Note: the PDK is modified. The flow below ran on ASAP7 with modified .lib files, in which the cells' delays, pin capacitances and power were randomly rescaled. The results are therefore not those of the original ASAP7. The other PDK files (.lef, .gds, wire RC) are unchanged.

$ cat src/rtl/cpu_pkg.sv
// Shared definitions for the MIPS core front end: next-PC control classes,
// fetch redirect states and the reset vector.
package cpu_pkg;

  typedef enum logic [1:0] {
    NPC_SEQ = 2'd0,
    NPC_BR  = 2'd1,
    NPC_J   = 2'd2,
    NPC_JR  = 2'd3
  } npc_op_e;

  typedef enum logic {
    FS_SEQ              = 1'b0,
    FS_REDIRECT_PENDING = 1'b1
  } fetch_state_e;

  localparam logic [31:0] RESET_PC = 32'h0000_3000;

endpackage

$ cat src/rtl/npc_calc.sv
// Redirect target for the instruction currently in decode; purely combinational.
// Branch offsets are relative to the delay slot; jump regions come from the delay slot PC.
module npc_calc
  import cpu_pkg::*;
(
  input  logic [1:0]  npc_op,
  input  logic [31:0] pc_d,
  input  logic [15:0] imm16_d,
  input  logic [25:0] index26_d,
  input  logic [31:0] rs_data_d,
  output logic [31:0] target
);

  logic [31:0] pc4;
  logic        rs_lo_unused;

  assign pc4          = pc_d + 32'd4;
  // JR targets are silently word-aligned, so the low rs bits never matter.
  assign rs_lo_unused = ^rs_data_d[1:0];

  always_comb begin
    target = pc4 + {{14{imm16_d[15]}}, imm16_d, 2'b00};
    case (npc_op)
      NPC_J:   target = {pc4[31:28], index26_d, 2'b00};
      NPC_JR:  target = {rs_data_d[31:2], 2'b00};
      default: ;
    endcase
  end

endmodule

$ cat src/rtl/fetch_unit.sv
// Fetch stage and IF/ID register: PC, delay-slot aware redirects, imem wait states.
// A redirect seen while imem is busy is parked until the delay slot completes.
module fetch_unit
  import cpu_pkg::*;
(
  input  logic        clk,
  input  logic        reset_n,
  input  logic        stall,
  input  logic [1:0]  npc_op,
  input  logic        cmp_result,
  input  logic [15:0] imm16_d,
  input  logic [25:0] index26_d,
  input  logic [31:0] rs_data_d,
  output logic [31:0] imem_addr,
  input  logic [31:0] imem_rdata,
  input  logic        imem_ready,
  output logic [31:0] instr_d,
  output logic [31:0] pc_d,
  output logic [31:0] pc8_d,
  output logic        valid_d
);

  logic [31:0]  pc_q;
  logic [31:0]  pend_tgt_q;
  fetch_state_e state_q;
  logic [31:0]  ifid_instr_q;
  logic [31:0]  ifid_pc_q;
  logic         ifid_vld_q;

  logic         fire;
  logic         redirect_now;
  logic [31:0]  target;
  logic [31:0]  pc_nxt_d;

  npc_calc u_npc_calc (
    .npc_op    (npc_op),
    .pc_d      (ifid_pc_q),
    .imm16_d   (imm16_d),
    .index26_d (index26_d),
    .rs_data_d (rs_data_d),
    .target    (target)
  );

  assign fire         = imem_ready & ~stall;
  assign redirect_now = ifid_vld_q & ~stall &
                        ((npc_op == NPC_J) | (npc_op == NPC_JR) |
                         ((npc_op == NPC_BR) & cmp_result));

  assign pc_nxt_d = redirect_now                        ? target     :
                    (state_q == FS_REDIRECT_PENDING)    ? pend_tgt_q :
                                                          pc_q + 32'd4;

  always_ff @(posedge clk or negedge reset_n) begin
    if (!reset_n) begin
      pc_q         <= RESET_PC;
      pend_tgt_q   <= '0;
      state_q      <= FS_SEQ;
      ifid_instr_q <= '0;
      ifid_pc_q    <= '0;
      ifid_vld_q   <= 1'b0;
    end else if (!stall) begin
      if (fire) begin
        pc_q         <= pc_nxt_d;
        state_q      <= FS_SEQ;
        ifid_instr_q <= imem_rdata;
        ifid_pc_q    <= pc_q;
        ifid_vld_q   <= 1'b1;
      end else begin
        // Delay slot still in flight: park the target, feed decode a bubble.
        if (redirect_now) begin
          state_q    <= FS_REDIRECT_PENDING;
          pend_tgt_q <= target;
        end
        ifid_instr_q <= '0;
        ifid_pc_q    <= pc_q;
        ifid_vld_q   <= 1'b0;
      end
    end
  end

  assign imem_addr = pc_q;
  assign instr_d   = ifid_instr_q;
  assign pc_d      = ifid_pc_q;
  assign pc8_d     = ifid_pc_q + 32'd8;
  assign valid_d   = ifid_vld_q;

endmodule

$ cat config.mk
export PLATFORM = asap7
export DESIGN_NAME = fetch_unit
export DESIGN_NICKNAME = d
export VERILOG_FILES = /design/src/rtl/cpu_pkg.sv /design/src/rtl/npc_calc.sv /design/src/rtl/fetch_unit.sv
export SDC_FILE = /design/constraint.sdc
export NUM_CORES = 1
export LEC_CHECK = 0
export ABC_AREA = 1
export BC_NLDM_LIB_FILES = /design/modified/asap7sc7p5t_AO_RVT_FF_nldm_211120.lib /design/modified/asap7sc7p5t_INVBUF_RVT_FF_nldm_220122.lib /design/modified/asap7sc7p5t_OA_RVT_FF_nldm_211120.lib /design/modified/asap7sc7p5t_SIMPLE_RVT_FF_nldm_211120.lib /design/modified/asap7sc7p5t_SEQ_RVT_FF_nldm_220123.lib
export BUFFER_PORTS_ARGS = -buffer_cell BUFx3_ASAP7_75t_R
export CORE_MARGIN = 1.5
export CORE_UTILIZATION = 50
export CORNER = BC
export DETAILED_ROUTE_END_ITERATION = 6
export MAX_ROUTING_LAYER = M5
export PLACE_DENSITY = 0.84
export SKIP_CTS_REPAIR_TIMING = 1
export SYNTH_ARGS = -nofsm -noshare
export SYNTH_HDL_FRONTEND = slang
export SYNTH_SLANG_ARGS = --single-unit
$ cat constraint.sdc
# times in ps, capacitances in fF
create_clock -name clk -period 270 [get_ports clk]
set_clock_uncertainty 20 [all_clocks]
set_input_delay 0 -clock clk [delete_from_list [all_inputs] [get_ports clk]]
set_output_delay 0 -clock clk [all_outputs]
set_load 2 [all_outputs]
$ cat asap7_excerpts/config.mk
# Excerpt of asap7/config.mk
# The design's config.mk overrides what is set with ?=.
export DONT_USE_CELLS          = *x1p*_ASAP7* *xp*_ASAP7*
export DONT_USE_CELLS          += SDF* ICG*
export IO_PLACER_H             ?= M4
export IO_PLACER_V             ?= M5
export PLACE_DENSITY ?= 0.60
export MIN_ROUTING_LAYER       ?= M2
export MIN_CLK_ROUTING_LAYER   ?= M4
export MAX_ROUTING_LAYER       ?= M7
$ cat asap7_excerpts/tech.lef
# Excerpt of asap7/lef/asap7_tech_1x_201209.lef
LAYER M2
  TYPE ROUTING ;
  DIRECTION HORIZONTAL ;
  WIDTH 0.018 ;
  PITCH 0.045 0.036 ;
END M2
LAYER M3
  TYPE ROUTING ;
  DIRECTION VERTICAL ;
  PITCH 0.036 ;
  WIDTH 0.018 ;
END M3
LAYER M4
  TYPE ROUTING ;
  DIRECTION HORIZONTAL ;
  PITCH 0.048 ;
  WIDTH 0.024 ;
END M4
LAYER M5
  TYPE ROUTING ;
  DIRECTION VERTICAL ;
  PITCH 0.048 ;
  WIDTH 0.024 ;
END M5
LAYER M6
  TYPE ROUTING ;
  DIRECTION HORIZONTAL ;
  PITCH 0.064 ;
  WIDTH 0.032 ;
END M6
LAYER M7
  TYPE ROUTING ;
  DIRECTION VERTICAL ;
  PITCH 0.064 ;
  WIDTH 0.032 ;
  TYPE ROUTING ;
  DIRECTION VERTICAL ;
END M7
# Excerpt of asap7/lef/asap7sc7p5t_28_R_1x_220121a.lef
SITE asap7sc7p5t
  CLASS CORE ;
  SIZE 0.054 BY 0.270 ;
END asap7sc7p5t
$ cat asap7_excerpts/setRC.tcl
# Excerpt of asap7/setRC.tcl
# kohm/um and fF/um, for estimates until the routed wires are extracted.
set_layer_rc -layer M2 -resistance 4.62311E-02 -capacitance 1.84542E-01
set_layer_rc -layer M3 -resistance 3.63251E-02 -capacitance 1.53955E-01
set_layer_rc -layer M4 -resistance 2.03083E-02 -capacitance 1.89434E-01
set_layer_rc -layer M5 -resistance 1.93005E-02 -capacitance 1.71593E-01
set_layer_rc -layer M6 -resistance 1.18619E-02 -capacitance 1.76146E-01
set_layer_rc -layer M7 -resistance 1.25311E-02 -capacitance 1.47030E-01
set_wire_rc -signal -resistance 3.23151E-02 -capacitance 1.73323E-01
set_wire_rc -clock -resistance 5.13971E-02 -capacitance 1.44549E-01
$ cat asap7_excerpts/modified/cells.lib
/* modified .lib (not the original values) */
/* Excerpt of the modified library that the flow read. Cells: for some kinds of gate, the type with
   the most total area after synthesis of run 1. Some cells of the worst setup path after layout of
   run 1 are included. Delay tables are given for some arcs of that path, cut to the rows and
   columns near its slews and loads. The other tables are samples, cut to their first index points.
   All files have the units and conditions of the first. Everything else is left out. */
/* /design/modified/asap7sc7p5t_AO_RVT_FF_nldm_211120.lib (modified) */
library (asap7sc7p5t_AO_RVT_FF_nldm_211120) {
  delay_model : table_lookup;
  capacitive_load_unit (1,ff);
  leakage_power_unit : "1pW";
  time_unit : "1ps";
  voltage_unit : "1V";
  input_threshold_pct_fall : 50;
  input_threshold_pct_rise : 50;
  nom_voltage : 0.77;
  output_threshold_pct_fall : 50;
  output_threshold_pct_rise : 50;
  slew_lower_threshold_pct_fall : 10;
  slew_lower_threshold_pct_rise : 10;
  slew_upper_threshold_pct_fall : 90;
  slew_upper_threshold_pct_rise : 90;
  lu_table_template (delay_template_7x7_x1) {
    variable_1 : input_net_transition;
    variable_2 : total_output_net_capacitance;
  }
  power_lut_template (power_template_7x7_x1) {
    variable_1 : input_transition_time;
    variable_2 : total_output_net_capacitance;
  }
  cell (AOI21x1_ASAP7_75t_R) {
    area : 0.11664;
    leakage_power () {
      value : 108.262;
    }
    pin (Y) {
      direction : output;
      function : "(!A1 * !B) + (!A2 * !B)";
      timing () {
        related_pin : "A2";
        timing_sense : negative_unate;
        timing_type : combinational;
        cell_rise (delay_template_7x7_x1) {
          index_1 ("5, 10, 20, 40");
          index_2 ("1.44, 2.88, 5.76");
          values ( \
            "7.73911, 10.7741, 16.7693", \
            "8.7435, 11.7759, 17.7683", \
            "10.4674, 13.7456, 19.7973", \
            "12.9795, 16.794, 23.5533" \
          );
        }
      }
      internal_power () {
        related_pin : "B";
        when : "(!A1 * !A2)";
        rise_power (power_template_7x7_x1) {
          index_1 ("5, 10, 20");
          index_2 ("0.36, 0.72");
          values ( \
            "0.27608, 0.280145", \
            "0.271434, 0.273689", \
            "0.275042, 0.275849" \
          );
        }
      }
    }
    pin (A1) {
      direction : input;
      capacitance : 1.46295;
    }
    pin (A2) {
      direction : input;
      capacitance : 1.28593;
    }
    pin (B) {
      direction : input;
      capacitance : 1.46511;
    }
  }
}
/* /design/modified/asap7sc7p5t_INVBUF_RVT_FF_nldm_220122.lib (modified) */
library (asap7sc7p5t_INVBUF_RVT_FF_nldm_211120) {
  lu_table_template (delay_template_7x7_x1) {
    variable_1 : input_net_transition;
    variable_2 : total_output_net_capacitance;
  }
  cell (BUFx2_ASAP7_75t_R) {
    area : 0.0729;
    leakage_power () {
      value : 122.64;
    }
    pin (Y) {
      direction : output;
      function : "A";
    }
    pin (A) {
      direction : input;
      capacitance : 0.657828;
    }
  }
  cell (BUFx6f_ASAP7_75t_R) {
    area : 0.1458;
    pin (Y) {
      direction : output;
      function : "A";
      timing () {
        related_pin : "A";
        timing_sense : positive_unate;
        timing_type : combinational;
        cell_fall (delay_template_7x7_x1) {
          index_1 ("5, 10, 20");
          index_2 ("5.76, 11.52, 23.04");
          values ( \
            "9.43803, 11.3839, 14.8359", \
            "10.6387, 12.599, 16.0439", \
            "12.8401, 14.7645, 18.2075" \
          );
        }
      }
    }
    pin (A) {
      direction : input;
      capacitance : 1.5198;
    }
  }
  cell (INVx1_ASAP7_75t_R) {
    area : 0.04374;
    leakage_power () {
      value : 64.2539;
    }
    pin (Y) {
      direction : output;
      function : "!A";
      timing () {
        related_pin : "A";
        timing_sense : negative_unate;
        timing_type : combinational;
        cell_rise (delay_template_7x7_x1) {
          index_1 ("10, 20");
          index_2 ("0.72, 1.44, 2.88");
          values ( \
            "4.9598, 6.57931, 9.44115", \
            "6.51475, 8.66595, 12.0557" \
          );
        }
      }
    }
    pin (A) {
      direction : input;
      capacitance : 0.916179;
    }
  }
}
/* /design/modified/asap7sc7p5t_OA_RVT_FF_nldm_211120.lib (modified) */
library (asap7sc7p5t_OA_RVT_FF_nldm_211120) {
  lu_table_template (delay_template_7x7_x1) {
    variable_1 : input_net_transition;
    variable_2 : total_output_net_capacitance;
  }
  cell (OAI21x1_ASAP7_75t_R) {
    area : 0.11664;
    leakage_power () {
      value : 195.054;
    }
    pin (Y) {
      direction : output;
      function : "(!A1 * !A2) + (!B)";
      timing () {
        related_pin : "A1";
        timing_sense : negative_unate;
        timing_type : combinational;
        cell_rise (delay_template_7x7_x1) {
          index_1 ("20, 40");
          index_2 ("2.88, 5.76");
          values ( \
            "17.0596, 24.0672", \
            "22.0442, 30.2394" \
          );
        }
      }
    }
    pin (A1) {
      direction : input;
      capacitance : 1.30117;
    }
    pin (A2) {
      direction : input;
      capacitance : 1.13287;
    }
    pin (B) {
      direction : input;
      capacitance : 1.44783;
    }
  }
}
/* /design/modified/asap7sc7p5t_SIMPLE_RVT_FF_nldm_211120.lib (modified) */
library (asap7sc7p5t_SIMPLE_RVT_FF_nldm_250407) {
  lu_table_template (delay_template_7x7) {
    variable_1 : input_net_transition;
    variable_2 : total_output_net_capacitance;
  }
  power_lut_template (power_template_7x7) {
    variable_1 : input_transition_time;
    variable_2 : total_output_net_capacitance;
  }
  cell (AND2x2_ASAP7_75t_R) {
    area : 0.08748;
    cell_leakage_power : 106.926;
    leakage_power () {
      value : 106.926;
    }
    pin (Y) {
      direction : output;
      function : "(A * B)";
    }
    pin (A) {
      direction : input;
      capacitance : 0.559872;
    }
    pin (B) {
      direction : input;
      capacitance : 0.571241;
    }
  }
  cell (AND3x4_ASAP7_75t_R) {
    area : 0.20412;
    pin (Y) {
      direction : output;
      function : "(A * B * C)";
      timing () {
        related_pin : "C";
        timing_sense : positive_unate;
        timing_type : combinational;
        cell_rise (delay_template_7x7) {
          index_1 ("10, 20");
          index_2 ("2.88, 5.76, 11.52");
          values ( \
            "15.5937, 17.7204, 21.2461", \
            "16.6141, 18.7386, 22.2627" \
          );
        }
      }
    }
    pin (A) {
      direction : input;
      capacitance : 1.07441;
    }
    pin (B) {
      direction : input;
      capacitance : 1.0303;
    }
    pin (C) {
      direction : input;
      capacitance : 1.06543;
    }
  }
  cell (MAJx2_ASAP7_75t_R) {
    area : 0.13122;
    cell_leakage_power : 299.186;
    leakage_power () {
      value : 299.186;
    }
    pin (Y) {
      direction : output;
      function : "(A * B) + (A * C) + (B * C)";
      timing () {
        related_pin : "A";
        timing_sense : positive_unate;
        timing_type : combinational;
        cell_rise (delay_template_7x7) {
          index_1 ("5, 10, 20");
          index_2 ("1.44, 2.88, 5.76");
          values ( \
            "13.2292, 15.2759, 18.7773", \
            "14.3789, 16.4225, 19.9153", \
            "16.6534, 18.6908, 22.1755" \
          );
        }
      }
    }
    pin (A) {
      direction : input;
      capacitance : 0.871317;
    }
    pin (B) {
      direction : input;
      capacitance : 1.65092;
    }
    pin (C) {
      direction : input;
      capacitance : 1.42172;
    }
  }
  cell (NAND2x1_ASAP7_75t_R) {
    area : 0.08748;
    cell_leakage_power : 81.7855;
    leakage_power () {
      value : 81.7855;
    }
    pin (Y) {
      direction : output;
      function : "(!A) + (!B)";
      timing () {
        related_pin : "B";
        timing_sense : negative_unate;
        timing_type : combinational;
        cell_fall (delay_template_7x7) {
          index_1 ("20, 40");
          index_2 ("1.44, 2.88, 5.76");
          values ( \
            "10.2574, 14.2385, 20.5746", \
            "12.6462, 17.9122, 26.1297" \
          );
        }
      }
    }
    pin (A) {
      direction : input;
      capacitance : 1.1653;
    }
    pin (B) {
      direction : input;
      capacitance : 1.16699;
    }
  }
  cell (NOR2x1_ASAP7_75t_R) {
    area : 0.08748;
    cell_leakage_power : 95.8744;
    leakage_power () {
      value : 95.8744;
    }
    pin (Y) {
      direction : output;
      function : "(!A * !B)";
      timing () {
        related_pin : "A";
        timing_sense : negative_unate;
        timing_type : combinational;
        cell_fall (delay_template_7x7) {
          index_1 ("10, 20");
          index_2 ("1.44, 2.88");
          values ( \
            "9.66, 12.9162", \
            "12.2696, 15.8709" \
          );
        }
      }
      internal_power () {
        related_pin : "B";
        rise_power (power_template_7x7) {
          index_1 ("5, 10");
          index_2 ("0.72, 1.44");
          values ( \
            "0.483705, 0.494883", \
            "0.471276, 0.480547" \
          );
        }
      }
    }
    pin (A) {
      direction : input;
      capacitance : 1.31822;
    }
    pin (B) {
      direction : input;
      capacitance : 1.33607;
    }
  }
  cell (OR2x2_ASAP7_75t_R) {
    area : 0.08748;
    cell_leakage_power : 120.683;
    leakage_power () {
      value : 120.683;
    }
    pin (Y) {
      direction : output;
      function : "(A) + (B)";
      timing () {
        related_pin : "A";
        timing_sense : positive_unate;
        timing_type : combinational;
        cell_rise (delay_template_7x7) {
          index_1 ("5, 10, 20");
          index_2 ("1.44, 2.88");
          values ( \
            "12.7125, 14.8087", \
            "14.1015, 16.1923", \
            "16.7195, 18.8102" \
          );
        }
      }
    }
    pin (A) {
      direction : input;
      capacitance : 0.665978;
    }
    pin (B) {
      direction : input;
      capacitance : 0.663569;
    }
  }
  cell (TIEHIx1_ASAP7_75t_R) {
    area : 0.04374;
    cell_leakage_power : 1.86807;
    leakage_power () {
      value : 1.86807;
    }
    pin (H) {
      direction : output;
      function : "1";
    }
  }
  cell (XOR2x2_ASAP7_75t_R) {
    area : 0.16038;
    cell_leakage_power : 230.271;
    leakage_power () {
      value : 230.271;
    }
    pin (Y) {
      direction : output;
      function : "(A * !B) + (!A * B)";
      timing () {
        related_pin : "A";
        timing_sense : non_unate;
        timing_type : combinational;
        cell_rise (delay_template_7x7) {
          index_1 ("5, 10, 20");
          index_2 ("1.44, 2.88");
          values ( \
            "22.0626, 24.5318", \
            "23.4641, 25.9372", \
            "25.9014, 28.3766" \
          );
        }
      }
    }
    pin (A) {
      direction : input;
      capacitance : 1.32445;
    }
    pin (B) {
      direction : input;
      capacitance : 1.43871;
    }
  }
}
/* /design/modified/asap7sc7p5t_SEQ_RVT_FF_nldm_220123.lib (modified) */
library (asap7sc7p5t_SEQ_RVT_FF_nldm_220123) {
  lu_table_template (delay_template_7x7) {
    variable_1 : input_net_transition;
    variable_2 : total_output_net_capacitance;
  }
  power_lut_template (passive_power_template_7x1) {
    variable_1 : input_transition_time;
  }
  cell (DFFASRHQNx1_ASAP7_75t_R) {
    area : 0.37908;
    leakage_power () {
      value : 362.275;
    }
    pin (QN) {
      direction : output;
      function : "IQN";
      timing () {
        related_pin : "CLK";
        timing_sense : non_unate;
        timing_type : rising_edge;
        cell_fall (delay_template_7x7) {
          index_1 ("5, 10");
          index_2 ("1.44, 2.88");
          values ( \
            "33.1614, 38.3404", \
            "34.4219, 39.6015" \
          );
        }
      }
    }
    pin (CLK) {
      direction : input;
      capacitance : 0.553467;
      internal_power () {
        when : "(!D * !RESETN * !SETN * !QN)";
        rise_power (passive_power_template_7x1) {
          index_1 ("5, 10");
          values ( \
            "0.29436, 0.290101" \
          );
        }
      }
    }
    pin (D) {
      direction : input;
      capacitance : 0.685772;
    }
    pin (RESETN) {
      direction : input;
      capacitance : 0.8832;
    }
    pin (SETN) {
      direction : input;
      capacitance : 1.28091;
    }
    ff (IQN,IQNN) {
      clear : "!SETN";
      clocked_on : "CLK";
      next_state : "!D";
      preset : "!RESETN";
    }
  }
}
Results with the modified .lib:
# The excerpt's cells in the synthesized netlist of run 1
[synth_cells_by_type]
columns = ["cell_type", "count", "area_um2"]
rows = [
  ["DFFASRHQNx1", 130, 49.280],
  ["AOI21x1", 107, 12.480],
  ["NOR2x1", 137, 11.985],
  ["AND2x2", 118, 10.323],
  ["INVx1", 187, 8.179],
  ["OAI21x1", 66, 7.698],
  ["XOR2x2", 48, 7.698],
  ["NAND2x1", 55, 4.811],
  ["BUFx2", 58, 4.228],
  ["AND3x4", 3, 0.612],
  ["OR2x2", 7, 0.612],
  ["BUFx6f", 3, 0.437],
  ["MAJx2", 3, 0.394],
  ["TIEHIx1", 1, 0.044],
  ["other types (26)", 403, 42.442],
  ["all cells", 1326, 161.226],
]

# Cell delays on the worst setup path of the routed design of run 1
# With extracted wires. A load is pins plus wire; the timer also models wire resistance, so a delay can differ from the table's value at that load.
[layout_path_start]
kind = "flip-flop to flip-flop"
launch_clock_arrival_ps = 47.3
[layout_path_arcs]
columns = ["cell_type", "pins", "edges", "wire_delay_in_ps", "input_slew_ps", "output_load_fF", "cell_delay_ps"]
rows = [
  ["DFFASRHQNx1", "CLK to QN", "rise to fall", 0.0, 9.4, 2.04, 36.3],
  ["BUFx6f", "A to Y", "fall to fall", 0.3, 19.0, 12.57, 14.3],
  ["NOR2x2", "B to Y", "fall to rise", 1.3, 11.6, 5.27, 12.1],
  ["AND3x4", "C to Y", "rise to rise", 0.7, 19.1, 5.13, 17.9],
  ["BUFx3", "A to Y", "rise to rise", 0.7, 10.7, 4.50, 11.2],
  ["AND4x2", "D to Y", "rise to rise", 1.2, 10.1, 4.18, 23.2],
  ["NOR2x1", "A to Y", "rise to fall", 0.7, 15.5, 2.07, 12.5],
  ["INVx1", "A to Y", "fall to rise", 0.2, 15.2, 1.42, 7.5],
  ["AOI21x1", "A2 to Y", "rise to fall", 0.2, 9.5, 3.60, 10.3],
  ["OAI21x1", "A1 to Y", "fall to rise", 0.5, 21.3, 3.07, 17.7],
  ["INVx1", "A to Y", "rise to fall", 0.4, 24.3, 2.66, 10.9],
  ["AO21x1", "A2 to Y", "fall to fall", 0.2, 14.1, 1.07, 13.9],
  ["AO21x1", "B to Y", "fall to fall", 0.1, 7.4, 2.04, 15.7],
  ["AOI21x1", "B to Y", "fall to rise", 0.3, 11.5, 2.28, 11.1],
  ["OAI21x1", "A2 to Y", "rise to fall", 0.1, 15.6, 1.68, 9.4],
  ["OAI21x1", "A1 to Y", "fall to rise", 0.2, 22.0, 2.99, 17.7],
  ["NAND2x1", "B to Y", "rise to fall", 0.5, 24.2, 2.44, 13.5],
  ["AOI21x1", "A2 to Y", "fall to rise", 0.4, 19.1, 1.75, 10.9],
]
[layout_capture]
t_arrival_ps = 321.8
required_time_ps = 284.8
path_slack_ps = -37.0

Results with the modified .lib:
==> qor.log, run 1 <==
[cells_and_area] post-synthesis to final-layout area growth 53.57%
[drt] number of vias in the routed layout 18750
[run_status] violations in the final reports negative hold slack, negative setup slack
[die] io pins 242
[pwr] Peak supply drop 8.331 mV
[timing] f_max 3258 MHz
[timing] number of setup violations in the final report 43
[timing] RSZ-0062 raised after global routing true
[worst_setup_path] Crit-path slowest cell DFFASRHQNx1_ASAP7_75t_R
[pwr] P_leak 223.4 nW
[place] Inst Count DP 1986
[worst_setup_path] CP Data Required Time 285 ps
[die] Die X-Extent 20.96 um
[grt] Total GRT Usage 0.1683
[clock_network] clock tree from TritonCTS done
[timing] count of final max-slew check failures 0
[die] placement row count 66
[synthesis] synthesis warning total 1
[grt] Remaining Overflow, GRT 0
[worst_setup_path] CP delay by family, top compound AO/OA/AOI/OAI gates
[worst_setup_path] start-to-end type of the worst setup path reg2reg
[die] area of the placeable core 319.5 um^2
[cells_and_area] number of nets in the layout 2430
[die] overall die height 20.96 um
[job] Max Cap Viol 0
[pwr] PD cells 17620 nW/um^2
[synthesis] predominant post-synthesis flop cell DFFASRHQNx1_ASAP7_75t_R
[clock_network] number of CTS-inserted buffers 17
[clock_network] TritonCTS Sinks 130
[worst_setup_path] cell chain of the critical path BUFx6f > NOR2x2 > AND3x4 > BUFx3 > AND4x2 > NOR2x1 > INVx1 > AOI21x1 > OAI21x1 > INVx1 > AO21x1 > AO21x1 > AOI21x1 > OAI21x1 > OAI21x1 > NAND2x1 > AOI21x1
[synthesis] Post-Synthesis Cell Area 161.2 um^2
[drt] Vias per Instance 7.618
[drt] Final ANT Viol Nets 0
[drt] number of search-and-repair iterations in the first detailed-routing pass 6
[worst_setup_path] WP buf/inv 4
[worst_setup_path] largest fanout on the critical path 5
[clock_network] cell at the root of the clock tree BUFx4_ASAP7_75t_R
[timing] Rel. slew slack 0.5084
[grt] wire length of the first global-routing pass 7137 um
[timing] Hold Vio Cnt, Final 32
[place] final HPWL from detailed placement 3774 um
[synthesis] count of different cell masters after synthesis 40
[drt] Iteration-0 DRC Markers 571
[timing] actual slew at the worst max-slew pin 157.3 ps
[grt] largest net degree at the start of global routing 98
[grt] vias in the first global route 13520
[clock_network] clock latency reported for the late side of the worst-skew pair 49 ps
[cells_and_area] Cell Count, Final, Fillers Out 2461
[run_status] result of the run complete, but fails checks
[synthesis] cell types occupying the most area after synthesis DFFASRHQNx1_ASAP7_75t_R (31%), AOI21x1_ASAP7_75t_R (7.7%), NOR2x1_ASAP7_75t_R (7.4%), AO21x1_ASAP7_75t_R (7.3%), AND2x2_ASAP7_75t_R (6.4%)
[drt] wire per inst 2.790 um
[timing] worst hold slack after final layout -34.36 ps
[worst_setup_path] Worst EP arrival 322 ps
[die] area of the die 439.2 um^2
[timing] Final Cycle Share 1.137
[synthesis] proportion of synthesized chip area in sequential cells 0.3057
[synthesis] most frequent cells after synthesis INVx1_ASAP7_75t_R (187), NOR2x1_ASAP7_75t_R (137), AO21x1_ASAP7_75t_R (134)
[clock_network] buffer depth of the longest clock path 2
[drt] routed wire length 6865 um
[synthesis] Post-Synthesis Cells 1326
[cells_and_area] Antenna diodes 0
[synthesis] share of Yosys cell area claimed by the top area cell type 0.3057
[cells_and_area] share of cells above drive strength 1 0.5367
[worst_setup_path] startpoint class of the critical path flop
[synthesis] library cell occupying the most area in the post-synthesis netlist DFFASRHQNx1_ASAP7_75t_R
[synthesis] Syn Area/Cell 0.1216 um^2
[synthesis] number of synthesized register bits 130
[worst_setup_path] critical path capture point type flop
[clock_network] clock-pin slew reported for the worst setup and hold paths after clock tree synthesis 9 ps
[synthesis] Post-synth ARST share 1.000
[place] buffers added on ports 239
[timing] Final WS setup -36.97 ps
[place] global placer's final weighted congestion 0.6939
[timing] time the worst path needs with I/O delays and setup 307.0 ps
[worst_setup_path] Critical Path Max Stage Delay 36 ps
[die] initial standard-cell utilization of the core 0.5047
[clock_network] deepest level of the CTS H-tree 4
[synthesis] most frequent cell after synthesis INVx1_ASAP7_75t_R
[drt] DRC violation count after routing 0
[min_path] type of the tightest min-delay check in2reg
[worst reg2reg max path: cells and delay by family, from the launching register on]
family | cells | stage delay, ps
simple gates | 5 | 84
buf+inv | 4 | 46
compound gates | 8 | 109
flops | 1 | 36
[path summary, 6_finish.rpt]
check	start	end	slack (ps)	cells after the start
min	imem_rdata[4]	instr_d[4]	-34	5
min in group asynchronous	reset_n	pend_tgt_q[0]	-0.9	8
max in group asynchronous	reset_n	imem_addr[12]	145	8
max	pc_d[3]	imem_addr[28]	-37	17
min reg2reg	imem_addr[1]	imem_addr[1]	19	1
max reg2reg	pc_d[3]	imem_addr[28]	-37	17
[registers in the layout, summed over array words and instances, names as in the netlist]
register,count
state_q,1
pend_tgt_q,32
valid_d,1
instr_d,32
pc_d,32
imem_addr,32
[kinds of logic after synthesis]
family | count (synthesis) | synth area share
AO/OA/AOI/OAI | 453 | 0.3117
AND/OR/NAND/NOR | 425 | 0.2374
buffers and inverters | 255 | 0.08329
flip-flops | 130 | 0.3057
XOR/XNOR | 58 | 0.05797
adder cells (fa/ha/maj) | 4 | 0.003708
other | 1 | 0.0002713
[layout by cell type, fill, tap and decap left out, drive strengths merged, types with 59 or more instances in the layout]
cell type,count
TIEHI,130
DFFASRHQN,130
BUF,926
OAI21,66
INV,203
AND3,85
AO22,63
AO21,134
OA21,59
AOI21,107
AND2,122
NOR2,138
[routing by layer]
layer	track usage	routed length, um
M7	-	0
M6	-	0
M5	0.04257	559
M4	0.03243	1139
M2	0.2901	1792
M3	0.2648	3374
[stage by stage]
stage | setup slack [ps] | utilization | power (mW) | setup TNS [ps] | area [um^2]
floorplan | -31.10 | - | 2.562 | -567.4 | 167.2
global placement | -23.77 | 0.6486 | 3.265 | -592.5 | 207.2
detailed placement | -28.40 | 0.6486 | 3.290 | -726.3 | 207.2
CTS | -31.40 | 0.6631 | 3.960 | -875.6 | 211.8
global route | -39.93 | 0.7750 | 4.436 | -1260 | 247.6
finish | -36.97 | 0.7750 | 4.363 | -1165 | 247.6
[where the power goes]
group | internal [mW] | switching [mW]
clock network | 0.295 | 0.390
logic | 1.21 | 1.54
registers | 0.752 | 0.181
total | 2.26 | 2.11
[area by class of cell]
type                       count  area [um^2]
clock buffer                  20        3.689
tie                          130        5.686
sequential                   130        49.28
multi-input combinational    940        101.6
fill                        1150        71.88
clock inverter                12       0.9185
tap                          132        3.849
timing repair buffer         906        73.95
inverter                     191        8.602
Note: power is estimated with default switching activity, not from simulation.
==> run 2, diff against run 1 <==
--- a/config.mk
+++ b/config.mk
@@ -9,11 +9,11 @@
 export BC_NLDM_LIB_FILES = /design/modified/asap7sc7p5t_AO_RVT_FF_nldm_211120.lib /design/modified/asap7sc7p5t_INVBUF_RVT_FF_nldm_220122.lib /design/modified/asap7sc7p5t_OA_RVT_FF_nldm_211120.lib /design/modified/asap7sc7p5t_SIMPLE_RVT_FF_nldm_211120.lib /design/modified/asap7sc7p5t_SEQ_RVT_FF_nldm_220123.lib
 export BUFFER_PORTS_ARGS = -buffer_cell BUFx3_ASAP7_75t_R
 export CORE_MARGIN = 1.5
-export CORE_UTILIZATION = 50
+export CORE_UTILIZATION = 45
 export CORNER = BC
+export CTS_BUF_LIST = BUFx2_ASAP7_75t_R BUFx4_ASAP7_75t_R BUFx8_ASAP7_75t_R
 export DETAILED_ROUTE_END_ITERATION = 6
-export MAX_ROUTING_LAYER = M5
-export PLACE_DENSITY = 0.84
+export PLACE_DENSITY = 0.78
 export SKIP_CTS_REPAIR_TIMING = 1
 export SYNTH_ARGS = -nofsm -noshare
 export SYNTH_HDL_FRONTEND = slang
Results with the modified .lib:
==> qor.log, run 2 (synthesized netlist as in run 1, its figures left out) <==
[timing] Hold Vio Cnt, Final 19 [-41%]
[cells_and_area] leading cell types in the layout, fill and taps excluded BUFx3_ASAP7_75t_R (483), BUFx2_ASAP7_75t_R (416), INVx1_ASAP7_75t_R (186), AO21x1_ASAP7_75t_R (132)
[run_status] violations in the final reports negative hold slack, negative setup slack
[cells_and_area] combined area of the multi-input logic cells 99.64 um^2 [-2.0%]
[drt] DRC violation count after routing 0 [unchanged]
[drt] M3 layer wire length in the routed design 3171 um [-6.0%]
[drt] number of search-and-repair iterations in the first detailed-routing pass 4 [-2]
[grt] vias in the first global route 13500 [-0.10%]
[worst_setup_path] start-to-end type of the worst setup path reg2reg
[clock_network] clock-pin slew reported for the worst setup and hold paths after clock tree synthesis 10 ps [about the same]
[clock_network] number of CTS-inserted buffers 17 [unchanged]
[place] global placer's final weighted congestion 0.6379 [-8.1%]
[clock_network] TritonCTS Sinks 130 [unchanged]
[pwr] PD cells 16970 nW/um^2 [-3.7%]
[worst_setup_path] reg-to-reg setup timing slack -33 ps [+4 ps]
[pwr] P_leak 219.3 nW [-1.8%]
[die] initial standard-cell utilization of the core 0.4579 [-0.04677]
[drt] highest routing layer actually used M7
[worst_setup_path] cell chain of the critical path BUFx3 > NOR2x1 > BUFx3 > AND2x2 > AND2x2 > AO31x2 > AND3x1 > NOR2x1 > AND2x2 > BUFx3 > AND2x2 > AND2x2 > NAND2x1 > AND2x2 > XNOR2x2 > AOI21x1 > NAND2x1 > OA21x2
[cells_and_area] number of nets in the layout 2431 [+0.041%]
[timing] number of setup violations in the final report 45 [+4.7%]
[clock_network] buffer depth of the longest clock path 2 [unchanged]
[place] Area after DPL 208.4 um^2 [+0.56%]
[job] Max Cap Viol 0 [unchanged]
[min_path] hold_sp imem_rdata[10]
[timing] Final Cycle Share 1.121 [-0.01576]
[place] buffers added on ports 239 [unchanged]
[worst_setup_path] startpoint class of the critical path flop
[drt] routed length on M2 1690 um [-5.7%]
[cells_and_area] share of cells above drive strength 1 0.5264 [-0.01030]
[clock_network] deepest level of the CTS H-tree 4 [unchanged]
[timing] count of final max-slew check failures 0 [unchanged]
[clock_network] cell at the root of the clock tree BUFx4_ASAP7_75t_R
[cells_and_area] fill count 1598 [+39%]
[place] pre-CTS WS -24.72 ps [+3.681 ps]
[place] Inst Count DP 2004 [+0.91%]
[cells_and_area] Antenna diodes 0 [unchanged]
[worst_setup_path] Crit-path slowest cell DFFASRHQNx1_ASAP7_75t_R
[drt] wire per inst 2.441 um [-12%]
[grt] largest net degree at the start of global routing 98 [unchanged]
[die] placement row count 69 [+4.5%]
[drt] Iteration-0 DRC Markers 286 [-50%]
[min_path] type of the tightest min-delay check in2reg
[clock_network] clock tree from TritonCTS done
[grt] Total GRT Usage 0.1196 [-0.04871]
[worst_setup_path] critical path capture point type flop
[cells_and_area] area taken by flip-flops and latches 49.28 um^2 [unchanged]
[place] final HPWL from detailed placement 3846 um [+1.9%]
[die] area of the placeable core 352.1 um^2 [+10%]
[timing] RSZ-0062 raised after global routing true
[worst_setup_path] beginning of the worst register-to-register path pc_d[13]
[drt] Vias per Instance 6.964 [-8.6%]
[worst_setup_path] largest fanout on the critical path 3 [-2]
[run_status] result of the run complete, but fails checks
[pwr] Peak supply drop 5.843 mV [-30%]
[grt] Remaining Overflow, GRT 0 [unchanged]
[drt] number of vias in the routed layout 17180 [-8.4%]
[worst_setup_path] Critical Path Max Stage Delay 38 ps [about the same]
[cells_and_area] Cell Count, Final, Fillers Out 2467 [+0.24%]
[die] Die X-Extent 21.93 um [+4.6%]
[timing] actual slew at the worst max-slew pin 250.8 ps [+93.50 ps]
[drt] M4 wire length 753 um [-34%]
[pwr] power after layout 4.163 mW [-4.6%]
[worst_setup_path] worst-case reg-to-reg path depth 18 [+1]
[worst_setup_path] Worst EP arrival 314 ps [-8 ps]
[timing] Final WS setup -32.71 ps [+4.255 ps]
[cells_and_area] commonest non-fill, non-tap cell in the layout BUFx3_ASAP7_75t_R
[worst_setup_path] Worst R2R End pend_tgt_q[21]
[timing] worst hold slack after final layout -30.06 ps [+4.300 ps]
[cells_and_area] final cell utilization of the core 0.6969 [-0.07807]
[min_path] cell depth of the worst hold path 5 [unchanged]
[drt] routed wire length 6023 um [-12%]
[cells_and_area] post-synthesis to final-layout area growth 52.21%
[die] io pins 242 [unchanged]
[die] overall die height 21.93 um [+4.6%]
[worst_setup_path] CP Data Required Time 281 ps [-4 ps]
[worst_setup_path] Worst path most repeated cell AND2x2_ASAP7_75t_R
[drt] Final ANT Viol Nets 0 [unchanged]
[worst_setup_path] CP delay by family, top simple AND/OR/NAND/NOR gates
[worst_setup_path] WP buf/inv 3 [-1]
[timing] Rel. slew slack 0.2162 [-0.2922]
[cells_and_area] post-route cell area 245.4 um^2 [-0.89%]
[min_path] destination of the worst hold path instr_d[10]
[timing] f_max 3303 MHz [+1.4%]
[timing] time the worst path needs with I/O delays and setup 302.7 ps [-4.255 ps]
[die] area of the die 480.8 um^2 [+9.5%]
[grt] wire length of the first global-routing pass 7280 um [+2.0%]
[clock_network] clock latency reported for the late side of the worst-skew pair 45 ps [-5 ps]
run 2: area by class of cell:
type	count	area share
Tie cell	130	0.02317
Sequential cell	130	0.2008
Clock inverter	7	0.002139
Tap cell	138	0.01640
Timing Repair Buffer	907	0.3013
Inverter	191	0.03458
Multi-Input combinational cell	940	0.4060
Clock buffer	24	0.01557
run 2: worst register-to-register path, stage by stage (launching register included):
cell and delay [ps]:
DFFASRHQNx1_ASAP7_75t_R 38, BUFx3_ASAP7_75t_R 13, NOR2x1_ASAP7_75t_R 8, BUFx3_ASAP7_75t_R 11, AND2x2_ASAP7_75t_R 13, AND2x2_ASAP7_75t_R 14
AO31x2_ASAP7_75t_R 17, AND3x1_ASAP7_75t_R 15, NOR2x1_ASAP7_75t_R 11, AND2x2_ASAP7_75t_R 15, BUFx3_ASAP7_75t_R 10, AND2x2_ASAP7_75t_R 11
AND2x2_ASAP7_75t_R 10, NAND2x1_ASAP7_75t_R 8, AND2x2_ASAP7_75t_R 13, XNOR2x2_ASAP7_75t_R 22, AOI21x1_ASAP7_75t_R 10, NAND2x1_ASAP7_75t_R 15
OA21x2_ASAP7_75t_R 18
run 2: report_power, final:
part           leakage, nW  internal (mW)  total (mW)  switching, mW
clock                 5.29          0.273       0.609          0.336
combinational          186           1.19        2.63           1.43
sequential            28.2          0.752       0.926          0.175
run 2: worst max path at each step:
stage	depth (start not counted)	slack (ps)	endpoint	from
after detailed placement	15	-25	pend_tgt_q[21]	pc_d[4]
after floorplan	16	-31	imem_addr[31]	pc_d[2]
after global placement	17	-21	imem_addr[31]	pc_d[7]
after global routing	18	-37	pend_tgt_q[21]	pc_d[13]
after CTS	16	-28	pend_tgt_q[21]	pc_d[7]
final	18	-33	pend_tgt_q[21]	pc_d[13]
run 2: per-stage QoR:
stage	setup TNS [ps]	hold WS, ps
after global placement	-560.2	-10.73
after floorplan	-567.4	-41.15
after global routing	-1209	-32.41
after CTS	-800.3	-58.83
after detailed placement	-705.0	-10.61
final	-940.6	-30.06
run 2: layer usage:
layer | vias up | track usage
M4 | 312 | 0.03532
M6 | 4 | 0
M5 | 4 | 0.03355
M3 | 1520 | 0.2587
M1 | 6241 | -
M2 | 9099 | 0.2514
M7 | - | 0
==> run 3, diff against run 2 <==
--- a/config.mk
+++ b/config.mk
@@ -14,6 +14,7 @@
 export CTS_BUF_LIST = BUFx2_ASAP7_75t_R BUFx4_ASAP7_75t_R BUFx8_ASAP7_75t_R
 export DETAILED_ROUTE_END_ITERATION = 6
 export PLACE_DENSITY = 0.78
+export SETUP_SLACK_MARGIN = 2.0
 export SKIP_CTS_REPAIR_TIMING = 1
 export SYNTH_ARGS = -nofsm -noshare
 export SYNTH_HDL_FRONTEND = slang
Results with the modified .lib:
==> qor.log, run 3 (synthesized netlist as in run 1, its figures left out) <==
[timing] time the worst path needs with I/O delays and setup 305.0 ps [+2.276 ps]
[min_path] type of the tightest min-delay check in2reg
[worst_setup_path] WP buf/inv 0 [-3]
[timing] number of setup violations in the final report 44 [-2.2%]
[die] placement row count 69 [unchanged]
[timing] Final WS setup -34.99 ps [-2.276 ps]
[worst_setup_path] Critical Path Max Stage Delay 44 ps [+6 ps]
[place] final HPWL from detailed placement 3842 um [-0.12%]
[clock_network] clock-pin slew reported for the worst setup and hold paths after clock tree synthesis 11 ps [about the same]
[pwr] P_leak 219.1 nW [-0.11%]
[timing] Setup TNS Final -1033 ps [-92.52 ps]
[job] Max Cap Viol 0 [unchanged]
[worst_setup_path] launch point of the worst path pc_d[4]
[timing] RSZ-0062 raised after global routing true
[run_status] violations in the final reports negative hold slack, negative setup slack
[drt] routed wire length 6040 um [+0.28%]
[cells_and_area] combined area of the multi-input logic cells 100.1 um^2 [+0.45%]
[drt] DRC violation count after routing 0 [unchanged]
[cells_and_area] area taken by flip-flops and latches 49.28 um^2 [unchanged]
[die] area of the die 480.8 um^2 [unchanged]
[cells_and_area] post-synthesis to final-layout area growth 52.15% [about the same]
[pwr] Peak supply drop 6.410 mV [+9.7%]
[cells_and_area] share of cells above drive strength 1 0.5271 [+0.0007256]
[worst_setup_path] largest fanout on the critical path 5 [+2]
[drt] Iteration-0 DRC Markers 342 [+20%]
[worst_setup_path] startpoint class of the critical path flop
[die] io pins 242 [unchanged]
[worst_setup_path] cell chain of the critical path NOR2x1 > AND3x2 > AND2x2 > XOR2x2 > XOR2x1 > AND2x2 > AND2x2 > NAND2x1 > NOR2x1 > NAND2x1 > NAND2x2 > AOI21x1 > AOI21x1 > OAI21x1 > AND2x4
[timing] f_max 3279 MHz [-0.75%]
[timing] count of final max-slew check failures 0 [unchanged]
[pwr] PD cells 17080 nW/um^2 [+0.65%]
[cells_and_area] Antenna diodes 0 [unchanged]
[timing] Hold Vio Cnt, Final 24 [+5]
[cells_and_area] number of nets in the layout 2423 [-0.33%]
[drt] wire per inst 2.455 um [+0.57%]
[worst_setup_path] CP Data Required Time 286 ps [+5 ps]
[drt] Final ANT Viol Nets 0 [unchanged]
[die] Die X-Extent 21.93 um [unchanged]
[worst_setup_path] Worst EP arrival 321 ps [+7 ps]
[cells_and_area] leading cell types in the layout, fill and taps excluded BUFx3_ASAP7_75t_R (474), BUFx2_ASAP7_75t_R (413), INVx1_ASAP7_75t_R (184), NOR2x1_ASAP7_75t_R (133)
[clock_network] clock latency reported for the late side of the worst-skew pair 49 ps [+4 ps]
[cells_and_area] fill count 1579 [-1.2%]
[timing] worst hold slack after final layout -35.07 ps [-5.005 ps]
[min_path] hold_sp imem_rdata[16]
[clock_network] cell at the root of the clock tree BUFx4_ASAP7_75t_R
[timing] actual slew at the worst max-slew pin 250.2 ps [-0.6220 ps]
[worst_setup_path] critical path capture point type flop
[drt] number of search-and-repair iterations in the first detailed-routing pass 4 [unchanged]
[pwr] power after layout 4.189 mW [+0.61%]
[worst_setup_path] start-to-end type of the worst setup path reg2reg
[run_status] result of the run complete, but fails checks
[clock_network] clock tree from TritonCTS done
[clock_network] deepest level of the CTS H-tree 4 [unchanged]
[die] area of the placeable core 352.1 um^2 [unchanged]
[die] initial standard-cell utilization of the core 0.4579 [unchanged]
[timing] Final Cycle Share 1.130 [+0.008430]
[grt] vias in the first global route 13220 [-2.1%]
[worst_setup_path] CP delay by family, top simple AND/OR/NAND/NOR gates
[timing] Rel. slew slack 0.2182 [+0.001944]
[worst_setup_path] Crit-path slowest cell DFFASRHQNx1_ASAP7_75t_R
[place] buffers added on ports 239 [unchanged]
[grt] largest net degree at the start of global routing 98 [unchanged]
[grt] Remaining Overflow, GRT 0 [unchanged]
[grt] Total GRT Usage 0.1195 [about the same]
[clock_network] buffer depth of the longest clock path 2 [unchanged]
[clock_network] number of CTS-inserted buffers 17 [unchanged]
[worst_setup_path] beginning of the worst register-to-register path pc_d[4]
[cells_and_area] commonest non-fill, non-tap cell in the layout BUFx3_ASAP7_75t_R
[place] global placer's final weighted congestion 0.6152 [-3.6%]
[drt] Vias per Instance 7.017 [+0.76%]
[grt] wire length of the first global-routing pass 7266 um [-0.19%]
[clock_network] TritonCTS Sinks 130 [unchanged]
[worst_setup_path] Worst path most repeated cell AND2x2_ASAP7_75t_R
[drt] number of vias in the routed layout 17260 [+0.47%]
[die] overall die height 21.93 um [unchanged]
-- run 3: cell type report --
cell class | instances | area share
multi-input cells | 940 | 0.4080
inverters | 191 | 0.03471
tie cells | 130 | 0.02318
clock inverters | 15 | 0.006062
clock buffers | 17 | 0.01183
well taps | 138 | 0.01640
repair buffers | 899 | 0.2989
flip-flops and latches | 130 | 0.2009
-- run 3: power breakdown --
group          switching [mW]  total (mW)  internal [mW]
Clock                   0.391       0.626          0.235
Sequential              0.177       0.928          0.751
Combinational            1.44        2.63           1.19
Total                    2.01        4.19           2.18
-- run 3: stage by stage --
| step | instances | instance area, um^2 | setup WS, ps | util |
|---|---|---|---|---|
| floorplan | 1455 | 167.3 | -31.10 | - |
| global placement | 1994 | 207.7 | -22.50 | 0.5899 |
| detailed placement | 1994 | 207.7 | -28.54 | 0.5899 |
| CTS | 2026 | 212.1 | -32.49 | 0.6023 |
| global route | 2460 | 245.3 | -39.91 | 0.6967 |
| finish | 2460 | 245.3 | -34.99 | 0.6967 |
-- run 3: worst paths after layout --
path,to,slack (ps),cells after the start
worst max-delay path,imem_addr[31],-35,15
worst min-delay path,instr_d[16],-35,5
min in group asynchronous,pc_d[13],6,9
worst min register to register,imem_addr[15],18,1
max in group asynchronous,imem_addr[12],129,9
worst max register to register,imem_addr[31],-35,15
-- run 3: worst reg2reg max path: cells and delay by family, from the launching register on --
kind                      cells  stage delay [ps]
AOI/OAI and AO/OA             3               31
DFF                           1               44
and+or+nand+nor              10              160
xor gates and xnor gates      2               42
-- run 3: routing by layer --
layer / vias up / routed length, um / global-route usage
M7: - / 5 / 0
M6: 4 / 2 / 0
M5: 6 / 470 / 0.03838
M4: 384 / 810 / 0.03388
M3: 1690 / 3092 / 0.2508
M2: 8954 / 1660 / 0.2577
M1: 6223 / - / -
